==> src/rtl/muldiv_unit.sv <==
// rtl/muldiv_unit.sv - iterative RV32M multiply/divide unit, one bit per cycle plus a sign-fixup cycle
// Divider datapath is compiled in only when MULDIV_DIV_EN is defined.
module muldiv_unit (
  input  logic        clk,
  input  logic        reset,
  input  logic        start,
  input  logic [2:0]  funct3,
  input  logic [31:0] srcA,
  input  logic [31:0] srcB,
  output logic        busy,
  output logic        done,
  output logic [31:0] result
);

  typedef enum logic [1:0] {IDLE, CALC, FIX, DONE} state_t;

  state_t      state, state_next;
  logic [2:0]  op;
  logic [63:0] acc;
  logic [31:0] operand;
  logic [4:0]  count;
  logic        res_neg;

  logic        a_signed, b_signed, a_neg, b_neg;
  logic [31:0] mag_a, mag_b;
  logic        skip_calc, load_neg;
  logic [63:0] load_acc;
  logic [31:0] load_operand;
  logic [32:0] mul_sum;
  logic [63:0] mul_step, acc_step, prod_fixed;
  logic [31:0] fix_value;
`ifdef MULDIV_DIV_EN
  logic [32:0] div_shift;
  logic        div_ge;
  logic [31:0] div_diff, word_sel, div_fixed;
  logic [63:0] div_step;
`endif

  // Operand capture: magnitudes, result sign and the initial accumulator.
  always_comb begin
    a_signed = (funct3 == 3'b001) || (funct3 == 3'b010);
    b_signed = (funct3 == 3'b001);
`ifdef MULDIV_DIV_EN
    if (funct3[2] && !funct3[0]) begin
      a_signed = 1'b1;
      b_signed = 1'b1;
    end
`endif
    a_neg = a_signed & srcA[31];
    b_neg = b_signed & srcB[31];
    mag_a = a_neg ? -srcA : srcA;
    mag_b = b_neg ? -srcB : srcB;
`ifdef MULDIV_DIV_EN
    skip_calc    = funct3[2] && (srcB == 32'd0);
    load_operand = funct3[2] ? mag_b : mag_a;
    if (!funct3[2]) begin
      load_neg = a_neg ^ b_neg;
      load_acc = {32'd0, mag_b};
    end else if (skip_calc) begin
      // Divide by zero: remainder word = dividend, quotient word = all ones.
      load_neg = 1'b0;
      load_acc = {srcA, 32'hFFFF_FFFF};
    end else begin
      load_neg = funct3[1] ? a_neg : (a_neg ^ b_neg);
      load_acc = {32'd0, mag_a};
    end
`else
    skip_calc    = funct3[2];
    load_neg     = a_neg ^ b_neg;
    load_acc     = {32'd0, mag_b};
    load_operand = mag_a;
`endif
  end

  // One iteration: shift-add for multiply, restoring step for divide.
  always_comb begin
    mul_sum  = {1'b0, acc[63:32]} + {1'b0, operand};
    mul_step = acc[0] ? {mul_sum, acc[31:1]} : {1'b0, acc[63:1]};
    acc_step = mul_step;
`ifdef MULDIV_DIV_EN
    div_shift = {acc[63:32], acc[31]};
    div_ge    = div_shift >= {1'b0, operand};
    div_diff  = div_shift[31:0] - operand;
    div_step  = div_ge ? {div_diff, acc[30:0], 1'b1} : {div_shift[31:0], acc[30:0], 1'b0};
    if (op[2]) acc_step = div_step;
`endif
  end

  always_comb begin
    prod_fixed = res_neg ? -acc : acc;
    fix_value  = (op[1:0] == 2'b00) ? prod_fixed[31:0] : prod_fixed[63:32];
`ifdef MULDIV_DIV_EN
    word_sel  = op[1] ? acc[63:32] : acc[31:0];
    div_fixed = res_neg ? -word_sel : word_sel;
    if (op[2]) fix_value = div_fixed;
`else
    if (op[2]) fix_value = 32'd0;
`endif
  end

  always_comb begin
    state_next = state;
    case (state)
      IDLE: if (start) state_next = skip_calc ? FIX : CALC;
      CALC: if (count == 5'd0) state_next = FIX;
      FIX:  state_next = DONE;
      DONE: state_next = IDLE;
      default: state_next = IDLE;
    endcase
  end

  always_ff @(posedge clk) begin
    if (!reset) state <= IDLE;
    else        state <= state_next;
  end

  always_ff @(posedge clk) begin
    if (!reset) begin
      op      <= 3'd0;
      acc     <= 64'd0;
      operand <= 32'd0;
      count   <= 5'd0;
      res_neg <= 1'b0;
      result  <= 32'd0;
    end else begin
      case (state)
        IDLE: if (start) begin
          op      <= funct3;
          acc     <= load_acc;
          operand <= load_operand;
          res_neg <= load_neg;
          count   <= 5'd31;
        end
        CALC: begin
          acc   <= acc_step;
          count <= count - 5'd1;
        end
        FIX: result <= fix_value;
        default: ;
      endcase
    end
  end

  assign busy = (state != IDLE);
  assign done = (state == DONE);

endmodule

==> config.mk <==
export PLATFORM = asap7
export DESIGN_NAME = muldiv_unit
export DESIGN_NICKNAME = d
export VERILOG_FILES = /design/src/rtl/muldiv_unit.sv
export SDC_FILE = /design/constraint.sdc
export NUM_CORES = 1
export LEC_CHECK = 0
export CAP_MARGIN = 25
export CORE_MARGIN = 0.5
export CORE_UTILIZATION = 31
export CORNER = WC
export CTS_CLUSTER_SIZE = 28
export DETAILED_ROUTE_END_ITERATION = 16
export DONT_BUFFER_PORTS = 1
export PLACE_DENSITY_LB_ADDON = 0.2
export SLEW_MARGIN = 20
export SYNTH_ARGS = -nofsm -noshare
export SYNTH_HDL_FRONTEND = slang
export SYNTH_SLANG_ARGS = --single-unit
==> constraint.sdc <==
# times in ps, capacitances in fF
create_clock -name clk -period 790 [get_ports clk]
set_input_delay 158 -clock clk [delete_from_list [all_inputs] [get_ports clk]]
set_output_delay 158 -clock clk [all_outputs]
set_load 1 [all_outputs]
Word level (Yosys, flattened, before mapping)
Index checks and enable logic that the tools add are counted.
{ "classes": {"eq_ne": 7, "mux": 14, "reduce_logical": 9, "bitwise": 3, "add_sub_neg": 5} }
{ "ops": {"columns": ["operator", "n"], "rows": [
  ["$mux 64", 3],
  ["$mux 32", 4],
  ["$pmux 64 s2", 1],
  ["$neg 32->32", 2],
  ["$neg 64->64", 1],
  ["$add 32x32->33", 1],
  ["$pmux 5 s2", 1],
  ["$pmux 2 s4", 1],
  ["$mux 2", 3],
  ["$reduce_and 2->1", 3],
  ["$logic_not 5->1", 1],
  ["$mux 5", 1],
  ["$sub 5x1->5 const B", 1],
  ["$eq 2x2->1 const B", 2],
  ["$logic_not 2->1", 2],
  ["$ne 2x2->1 const B", 2],
  ["$reduce_bool 2->1", 2],
  ["$eq 3x1->1 const B", 1],
  ["$eq 3x2->1 const B", 1],
  ["$and 1x1->1", 2],
  ["$eq 2x1->1 const B", 1],
  ["$logic_or 1x1->1", 1],
  ["$xor 1x1->1", 1]
]} }
{ "word_totals": {"inputBits": 70, "regBits": 139, "wordCells": 45} }

Logic depth before layout (Yosys ltp)
Gate-level depths: netlist of the first run.
{ "depth": {"ltp_word": 5, "mapped_depth": 12} }

Worst setup path after synthesis of the first run
OpenSTA, ideal clock, no wires.
{ "synth_timing": {"path_kind": "in2reg", "startpoint": "in srcA[4]", "endpoint": "reg operand[30]", "required_ps": 763.2, "t_arrival_ps": 699.4, "path_slack_ps": 63.7, "setup_ps": 26.8, "path_buffers": 1, "stages": 9, "path_cell_list": "OR5x2 OR5x1 OR5x2 OR3x2 OR4x1 NAND2x1 XNOR2x1 OA211x2 BUFx6f"} }
{ "synth_via": {"elab_chain_len": 2} }
{ "synth_lines": {"columns": ["element", "line_no", "source"], "rows": [
  ["start, declared", "8", "input logic [31:0] srcA,"],
  ["$neg 32->32", "51", "mag_a = a_neg ? -srcA : srcA;"],
  ["$mux 32", "51", null],
  ["end signal, assigned", "130", "operand <= load_operand;"],
  ["end, declared", "20", "logic [31:0] operand;"]
]} }
Every way passes these cells.
A chain may end at the register's enable or synchronous reset.

Worst setup path in the final report of the first run
{ "layout_timing": {"startpoint": "reg acc[0]", "endpoint": "reg result[17]"} }
{ "layout_via": {"elab_chain_len": 4} }
{ "layout_lines": {"columns": ["element", "line_no", "source"], "rows": [
  ["start, declared", "19", "logic [63:0] acc;"],
  ["start signal, assigned", "129", "acc <= load_acc;"],
  ["start signal, assigned", "135", "acc <= acc_step;"],
  ["$neg 64->64", "90", "prod_fixed = res_neg ? -acc : acc;"],
  ["$mux 64", "90", null],
  ["$mux 32", "91", "fix_value = (op[1:0] == 2'b00) ? prod_fixed[31:0] : prod_fixed[63:32];"],
  ["$mux 32", "97", "if (op[2]) fix_value = 32'd0;"],
  ["end signal, assigned", "138", "FIX: result <= fix_value;"],
  ["end, declared", "12", "output logic [31:0] result"]
]} }
Every way passes these cells.

==> flow_metrics.env, run 1 <==
export IMPL_final_layout_size_suffix_gt1_share_pct=41.4
export IMPL_syn_avg_cell_area_um2=0.119
export IMPL_synth_flop_cell="DFFHQNx1"
export IMPL_ys_warnings_count=1
export IMPL_h_tree_depth=4
export IMPL_clock_skew_final_ps=39.1
export IMPL_num_rows=91
export IMPL_synthArstFlopShare_pct=0
export IMPL_status="complete, no violations"
export IMPL_pwr_share_clk_pct=33.0
export IMPL_placed_area_um2=184
export IMPL_vias_per_cell=8.50
export IMPL_seqPwrFrac_pct=31.9
export IMPL_yosysTopAreaCellShare_pct=21.2
export IMPL_yosysUniqueCellTypes=43
export IMPL_dr_pass1_iters=5
export IMPL_post_cts_setup_buffers=0
export IMPL_fin_crit_sh_pct=84.6
export IMPL_wl_m3_um=2240
export IMPL_cp_arrival_ps=769
export IMPL_insertion_delay_ps=138
export IMPL_clk_path_buf_depth=2
export IMPL_ant_nets=0
export IMPL_final_min_clock_period_ps=668
export IMPL_clock_sinks=139
export IMPL_final_nets=1521
export IMPL_cp_end_kind="flop"
export IMPL_path_max_fanout=11
export IMPL_grt_overflow=0
export IMPL_place_gp_congestion=0.571
export IMPL_finalHoldViolations=0
export IMPL_grt_max_degree=119
export IMPL_grtUsageTotal_pct=8.74
export IMPL_die_w_um=25.9
export IMPL_fmaxAchievable_mhz=1500
export IMPL_p_comb_share_pct=35.1
export IMPL_multi_input_area_um2=132
export IMPL_swShare_pct=32.6
export IMPL_cp_start_kind="flop"
export IMPL_drc_errors=0
export IMPL_synth_nets=1684
export IMPL_grt_pass1_wl_um=7240
export IMPL_power_switching_mw=0.249
export IMPL_placedCellCount=1611
export IMPL_numCtsBuffers=17
export IMPL_cts_root_buffer="BUFx8"
export IMPL_critPathKind="flop to flop"
export IMPL_syn_instance_count=1613
export IMPL_num_vias=14000
export IMPL_fill_cells=2880
export IMPL_drv_slew=0
export IMPL_rsz0062_at_grt="no"
export IMPL_synth_seq_cells=139
export IMPL_ctsHoldBuffers=0
export IMPL_pin_count=104
export IMPL_dp_hpwl_um=3780
export IMPL_cts_tree="built"
export IMPL_ff_latch_area_um2=40.6
export IMPL_cap_violations=0
export IMPL_ctsResizeCount=0
export IMPL_area_delta_synth_final_pct=0.472
export IMPL_first_global_vias=12200
export IMPL_wl_m4_um=326
export IMPL_cellLeakagePower_nw=2520
export IMPL_m2_length_um=2180
export IMPL_dieArea_um2=668
export IMPL_insertedDiodeCount=0
export IMPL_synth_top_cell_by_area="DFFHQNx1"
export IMPL_setup_violations=0
export IMPL_max_slew_margin_pct=26.0
export IMPL_drt_iter0_markers=279
export IMPL_synthTopCellsByArea="DFFHQNx1 21%, XNOR2x2 8.3%, BUFx2 7.8%"
export IMPL_power_density_nw_per_um2=3980
export IMPL_crit_required_ps=891
export IMPL_tns_ps=0
export IMPL_hp_class="input pin to flop"
export IMPL_netlist_area_um2=191
export IMPL_worstMarginPinSlew_ps=237
export IMPL_fin_cells=1645
export IMPL_final_core_util_pct=31.6
export IMPL_initial_core_util_pct=31.4
export IMPL_clkTransAtPathRegs_ps=21
export IMPL_ys_seq_area_share_pct=21.2
export IMPL_ir_drop_mv=1.51
export IMPL_io_buffer_count=0
export IMPL_wire_per_inst_um=2.97
export IMPL_fin_area_um2=192
export IMPL_placeableCoreArea_um2=609
export IMPL_die_h_um=25.9
export IMPL_wl_um=4890
export IMPL_internal_power_mw=0.514
stage by stage:
step	hold slack, ps	setup slack, ps	power (mW)
after floorplan	100	63.7	0.500
after global placement	107	53.0	0.516
after detailed placement	107	52.8	0.516
after CTS	41.6	133	0.766
after global routing	32.4	102	0.790
final	37.0	122	0.765
layout by cell type, fill, tap and decap left out, drive strengths merged, types with 29 or more instances in the layout:
cell type / n
OR3: 88
XNOR2: 100
INV: 85
DFFHQN: 139
OR2: 46
AND2: 83
BUF: 54
NAND2: 99
AO32: 39
XOR2: 76
OAI22: 29
AO21: 95
AND4: 50
OA21: 120
AND3: 81
OA211: 73
OAI21: 59
kinds of logic after synthesis:
logic type | Yosys count | share of synthesized area (%)
and+or+nand+nor | 513 | 24.5
AOI/OAI and AO/OA | 479 | 28.6
buffers and inverters | 290 | 9.84
xor gates and xnor gates | 176 | 14.8
DFF | 139 | 21.2
adders and majority gates | 16 | 1.13
cell usage after synthesis, types with 27 or more instances:
| cell type | n |
|---|---|
| INVx1 | 82 |
| OA211x2 | 73 |
| AND3x1 | 81 |
| OAI21x1 | 59 |
| XOR2x2 | 76 |
| NOR2x1 | 27 |
| NAND2x1 | 99 |
| OA21x2 | 120 |
| AND4x1 | 50 |
| OAI22x1 | 29 |
| XNOR2x2 | 99 |
| AND2x2 | 83 |
| AO32x1 | 39 |
| OR2x2 | 46 |
| OR3x1 | 86 |
| BUFx2 | 204 |
| DFFHQNx1 | 139 |
| AO21x1 | 95 |
registers in the layout, summed over array words and instances, names as in the netlist:
signal,count
result,32
count,5
operand,32
acc,64
op,3
state,2
res_neg,1
path summary, 6_finish.rpt:
check / from / endpoint / slack [ps] / cells after the start
max: acc[0]$_SDFFE_PN0P_ / result[17]$_SDFFE_PN0P_ / 122 / 8
min reg2reg: result[31]$_SDFFE_PN0P_ / result[31]$_SDFFE_PN0P_ / 105 / 2
min: srcA[30] / operand[31]$_SDFFE_PN0P_ / 37 / 2
max reg2reg: acc[0]$_SDFFE_PN0P_ / result[17]$_SDFFE_PN0P_ / 122 / 8
layout make-up:
class / instances / area share (%)
Tap cell: 182 / 2.76
Multi-Input combinational cell: 1184 / 68.7
Clock buffer: 29 / 4.20
Inverter: 83 / 1.90
Timing Repair Buffer: 25 / 1.12
Sequential cell: 139 / 21.1
Clock inverter: 3 / 0.258
power by group through the flow:
stage	combinational (mW)	clock (mW)	sequential, mW
after floorplan	0.282	0	0.218
after global placement	0.267	0	0.249
after detailed placement	0.267	0	0.249
after CTS	0.268	0.254	0.244
after global routing	0.282	0.262	0.247
final	0.269	0.253	0.244
layer usage:
metal / GRT usage [%] / share of wire, % / vias to the layer above
M4: 2.45 / 6.7 / 104
M6: 0 / 0 / 0
M7: 0 / 0 / -
M3: 16.3 / 46 / 610
M5: 2.27 / 3.0 / 4
M1: - / - / 5338
M2: 21.7 / 44 / 7926
worst max-delay path, cell delays in order, from the launching register on:
cell and delay, ps:
DFFHQNx3 126, AND5x1 105, AND3x1 83, AND4x1 95
AND3x1 55, AO21x1 34, XNOR2x2 54, AO21x1 39
AO32x1 49
No activity file was read; power rests on OpenSTA's default activity.
==> inputs of run 2 (changes only) <==
Clock period 790 ps to 610 ps, I/O delays scaled along.
==> flow_metrics.env, run 2 (synthesis results as in run 1) <==
export IMPL_final_common_cell="DFFHQNx1"
export IMPL_r2r_end="acc[59]$_SDFFE_PN0P_"
export IMPL_path_max_fanout=5
export IMPL_status="complete, no violations"
export IMPL_cpPeakStageDelay_ps=85
export IMPL_worstMarginPinSlew_ps=222
export IMPL_clock_sinks=139
export IMPL_die_h_um=25.9
export IMPL_post_cts_setup_buffers=0
export IMPL_largest_reg_flops=64
export IMPL_fin_crit_sh_pct=97.7
export IMPL_dp_hpwl_um=3960
export IMPL_fill_cells=2905
export IMPL_power_switching_mw=0.343
export IMPL_insertion_delay_ps=119
export IMPL_wl_m4_um=342
export IMPL_dp_slack_ps=-20.6
export IMPL_clk_path_buf_depth=2
export IMPL_first_global_vias=12700
export IMPL_cp_end_kind="flop"
export IMPL_seqPwrFrac_pct=29.6
export IMPL_critPathTopFamily="compound AO/OA/AOI/OAI gates"
export IMPL_cellLeakagePower_nw=2660
export IMPL_io_buffer_count=0
export IMPL_clkTransAtPathRegs_ps=21
export IMPL_initial_core_util_pct=31.4
export IMPL_cts_tree="built"
export IMPL_drc_errors=0
export IMPL_regMostFlops="acc"
export IMPL_cap_violations=0
export IMPL_ir_drop_mv=1.97
export IMPL_r2r_cells=10
export IMPL_area_delta_synth_final_pct=4.96
export IMPL_tns_ps=0
export IMPL_cp_start_kind="flop"
export IMPL_wl_m3_um=2340
export IMPL_swShare_pct=34.7
export IMPL_hp_class="input pin to flop"
export IMPL_critical_path_depth=10
export IMPL_drt_iter0_markers=247
export IMPL_insertedDiodeCount=0
export IMPL_final_core_util_pct=33.0
export IMPL_final_min_clock_period_ps=596
export IMPL_crit_required_ps=717
export IMPL_pin_count=104
export IMPL_rsz0062_at_grt="no"
export IMPL_ctsResizeCount=0
export IMPL_reg_top3="acc: 64 flops, operand: 32 flops, result: 32 flops"
export IMPL_ant_nets=0
export IMPL_dieArea_um2=668
export IMPL_final_layout_size_suffix_gt1_share_pct=45.3
export IMPL_crit_start="operand[1]$_SDFFE_PN0P_"
export IMPL_cpMostUsedCell="MAJx2"
export IMPL_vias_per_cell=8.23
export IMPL_finalHoldViolations=0
export IMPL_grt_pass1_wl_um=7440
export IMPL_placedCellCount=1714
export IMPL_worst_slack_ps=13.9
export IMPL_setup_violations=0
export IMPL_numCtsBuffers=17
export IMPL_critPathKind="flop to flop"
export IMPL_max_slew_margin_pct=30.7
export IMPL_cts_root_buffer="BUFx8"
export IMPL_reg2reg_from="operand[1]$_SDFFE_PN0P_"
export IMPL_crit_buf_inv=1
export IMPL_final_cell_mix="137 x DFFHQNx1, 120 x OA21x2, 111 x BUFx2"
export IMPL_multi_input_area_um2=132
export IMPL_die_w_um=25.9
export IMPL_final_nets=1624
export IMPL_pwr_share_clk_pct=31.1
export IMPL_internal_power_mw=0.644
export IMPL_clock_skew_final_ps=9.63
export IMPL_fin_cells=1748
export IMPL_place_gp_congestion=0.578
export IMPL_slowest_stage="DFFHQNx1"
export IMPL_grt_overflow=0
export IMPL_ctsHoldBuffers=0
export IMPL_p_comb_share_pct=39.3
export IMPL_fmaxAchievable_mhz=1680
export IMPL_critical_path_cell_chain="INVx1 -> FAx1 -> MAJx2 -> MAJx2 -> OA211x2 -> OA22x2 -> OA21x2 -> AO21x1 -> OR5x1 -> AO32x1"
export IMPL_r2r_slack_ps=14
export IMPL_cp_arrival_ps=703
export IMPL_ff_latch_area_um2=40.6
export IMPL_wire_per_inst_um=2.89
export IMPL_endpoint="acc[59]$_SDFFE_PN0P_"
export IMPL_grtUsageTotal_pct=9.02
export IMPL_power_density_nw_per_um2=4930
export IMPL_dr_pass1_iters=4
export IMPL_grt_max_degree=119
export IMPL_placeableCoreArea_um2=609
export IMPL_h_tree_depth=4
export IMPL_num_vias=14400
export IMPL_drv_slew=0
export IMPL_m2_length_um=2250
export IMPL_wl_um=5050
export IMPL_num_rows=91
[run 2: cell types whose count changed in the layout (fill, tap and decap cells not counted), moves of 2 or more]
cell,before,now
BUFx2,20,111
BUFx6f,2,7
BUFx5,2,0
CKINVDCx8,0,2
BUFx24,4,2
BUFx4f,6,2
CKINVDCx6p67,0,3
BUFx3,1,9
[run 2: layer usage]
| layer | share of wire (%) | track usage, % |
|---|---|---|
| M4 | 6.8 | 2.59 |
| M2 | 44 | 22.3 |
| M7 | 0 | 0 |
| M3 | 46 | 17.1 |
| M5 | 2.3 | 2.01 |
| M6 | 0 | 0 |
[run 2: how the worst min path moves through the flow]
stage / startpoint / to / cells past startpoint / slack, ps
after CTS: reset / acc[42]$_SDFFE_PN0P_ / 1 / 7
after global routing: reset / acc[41]$_SDFFE_PN0P_ / 1 / 3
after detailed placement: result[26]$_SDFFE_PN0P_ / result[26]$_SDFFE_PN0P_ / 2 / 107
after global placement: result[5]$_SDFFE_PN0P_ / result[5]$_SDFFE_PN0P_ / 2 / 107
after floorplan: result[24]$_SDFFE_PN0P_ / result[24]$_SDFFE_PN0P_ / 2 / 100
final: reset / acc[41]$_SDFFE_PN0P_ / 1 / 15
[run 2: per-stage QoR]
step                      hold slack, ps  power, mW  area (µm²)
after floorplan                      100      0.647         192
after global placement               107      0.687         191
after detailed placement             107      0.688         191
after CTS                           6.66      0.994         201
after global routing                3.21       1.02         201
final                               14.9      0.990         201
[run 2: worst register-to-register path: stages, from the launching register on]
cell and delay [ps]:
DFFHQNx1 85, INVx1 33, FAx1 41, MAJx2 52, MAJx2 47, OA211x2 62
OA22x2 53, OA21x2 53, AO21x1 40, OR5x1 71, AO32x1 46
[run 2: layout make-up]
| class | count | share of cell area [%] |
|---|---|---|
| flip-flops and latches | 139 | 20.2 |
| well taps | 182 | 2.64 |
| inverters | 83 | 1.82 |
| clock inverters | 11 | 1.36 |
| repair buffers | 128 | 4.99 |
| multi-input cells | 1184 | 65.8 |
| clock buffers | 21 | 3.24 |
[run 2: power groups by stage]
stage / combinational, mW / clock, mW / sequential (mW)
6_report: 0.389 / 0.308 / 0.293
5_1_grt: 0.408 / 0.320 / 0.296
4_1_cts: 0.389 / 0.311 / 0.294
3_5_place_dp: 0.388 / 0 / 0.300
3_3_place_gp: 0.387 / 0 / 0.300
2_1_floorplan: 0.365 / 0 / 0.282
==> inputs of run 3 (changes only) <==
Settings changed: CORE_MARGIN 0.5 to 1.5.
==> flow_metrics.env, run 3 (synthesis results as in run 1) <==
export IMPL_status="complete, no violations"
export IMPL_cp_arrival_ps=703
export IMPL_insertedDiodeCount=0
export IMPL_clock_sinks=139
export IMPL_final_nets=1629
export IMPL_ir_drop_mv=2.23
export IMPL_wire_per_inst_um=2.94
export IMPL_clock_skew_final_ps=12.0
export IMPL_drc_errors=0
export IMPL_pin_count=104
export IMPL_power_density_nw_per_um2=4950
export IMPL_clk_path_buf_depth=2
export IMPL_cts_root_buffer="BUFx8"
export IMPL_cp_end_kind="flop"
export IMPL_cp_start_kind="flop"
export IMPL_die_h_um=27.9
export IMPL_crit_required_ps=716
export IMPL_dp_hpwl_um=4060
export IMPL_fill_cells=2893
export IMPL_grt_overflow=0
export IMPL_placed_area_um2=192
export IMPL_area_delta_synth_final_pct=4.94
export IMPL_drv_slew=0
export IMPL_cts_tree="built"
export IMPL_cellLeakagePower_nw=2680
export IMPL_die_w_um=27.9
export IMPL_insertion_delay_ps=121
export IMPL_h_tree_depth=4
export IMPL_wl_m4_um=382
export IMPL_final_common_cell="DFFHQNx1"
export IMPL_place_gp_congestion=0.584
export IMPL_num_vias=14300
export IMPL_clkTransAtPathRegs_ps=20
export IMPL_regMostFlops="acc"
export IMPL_max_slew_margin_pct=31.4
export IMPL_grt_pass1_wl_um=7530
export IMPL_drt_iter0_markers=322
export IMPL_hp_class="input pin to flop"
export IMPL_ant_nets=0
export IMPL_m2_length_um=2240
export IMPL_dieArea_um2=776
export IMPL_worstMarginPinSlew_ps=219
export IMPL_fin_crit_sh_pct=97.9
export IMPL_final_layout_size_suffix_gt1_share_pct=45.5
export IMPL_final_min_clock_period_ps=597
export IMPL_fmaxAchievable_mhz=1680
export IMPL_wl_um=5150
export IMPL_numCtsBuffers=17
export IMPL_vias_per_cell=8.17
export IMPL_grt_max_degree=119
export IMPL_first_global_vias=12800
export IMPL_largest_reg_flops=64
export IMPL_dr_pass1_iters=4
export IMPL_finalPower_mw=0.994
export IMPL_placeableCoreArea_um2=609
export IMPL_critPathKind="flop to flop"
export IMPL_grtUsageTotal_pct=7.91
export IMPL_setup_violations=0
export IMPL_num_rows=91
export IMPL_wl_m3_um=2360
export IMPL_cap_violations=0
export IMPL_fin_area_um2=201
export IMPL_reg_top3="acc: 64 flops, operand: 32 flops, result: 32 flops"
export IMPL_path_max_fanout=5
export IMPL_io_buffer_count=0
export IMPL_finalHoldViolations=0
export IMPL_initial_core_util_pct=31.4
export IMPL_final_cell_mix="137 x DFFHQNx1, 120 x OA21x2, 112 x BUFx2"
-- run 3: cell count changes in the layout (fill, tap and decap cells not counted), sizes merged --
cell     before  now
INV          87   91
BUF         149  155
CKINVDC       7    2
-- run 3: path summary, 6_finish.rpt --
kind / startpoint / endpoint / slack (ps) / cells past startpoint
setup / recovery: operand[1]$_SDFFE_PN0P_ / acc[59]$_SDFFE_PN0P_ / 13 / 10
hold / removal: reset / acc[41]$_SDFFE_PN0P_ / 15 / 1
setup reg to reg: operand[1]$_SDFFE_PN0P_ / acc[59]$_SDFFE_PN0P_ / 13 / 10
hold reg to reg: result[24]$_SDFFE_PN0P_ / result[24]$_SDFFE_PN0P_ / 106 / 2
-- run 3: timing repair --
item / CTS / global route
hold buffers: 0 / 0
setup endpoints to repair: 0 / 2
resized for setup: 0 / 1
setup buffers: 0 / 1
-- run 3: layout make-up --
cell class | count | area, µm² | share of cell area (%)
multi-input cells | 1184 | 132 | 65.8
flip-flops and latches | 139 | 40.6 | 20.2
repair buffers | 133 | 11.1 | 5.51
clock buffers | 22 | 6.66 | 3.32
well taps | 182 | 5.31 | 2.64
inverters | 83 | 3.66 | 1.82
clock inverters | 10 | 1.49 | 0.740
-- run 3: metal layers --
metal	vias up	GRT usage, %
M7	-	0
M6	0	0
M5	2	2.15
M4	114	2.58
M3	610	14.9
M2	8047	19.1
M1	5554	-
-- run 3: metrics by stage --
step / hold slack [ps] / worst slack [ps] / util [%] / cells / setup TNS, ps
4_1_cts: 13.5 / 2.15 / 32.9 / 1750 / 0
6_report: 15.0 / 13.0 / 33.0 / 1753 / 0
3_3_place_gp: 108 / -19.5 / 31.5 / 1716 / -48.6
3_5_place_dp: 108 / -20.4 / 31.5 / 1718 / -54.8
2_1_floorplan: 100 / -53.0 / - / 1613 / -160
5_1_grt: 5.01 / -0.903 / 33.0 / 1753 / -0.903
-- run 3: critical path, cell delays in order, from the launching register on --
cell	delay, ps
DFFHQNx1	85
INVx1	34
FAx1	40
MAJx2	52
MAJx2	48
OA211x2	64
OA22x2	52
OA21x2	53
AO21x1	39
OR5x1	70
AO32x1	46
-- run 3: power breakdown --
part           switching [mW]  total [mW]  internal, mW
logic                   0.196       0.396         0.198
registers              0.0330       0.293         0.260
clock network           0.111       0.305         0.194
total                   0.340       0.994         0.651
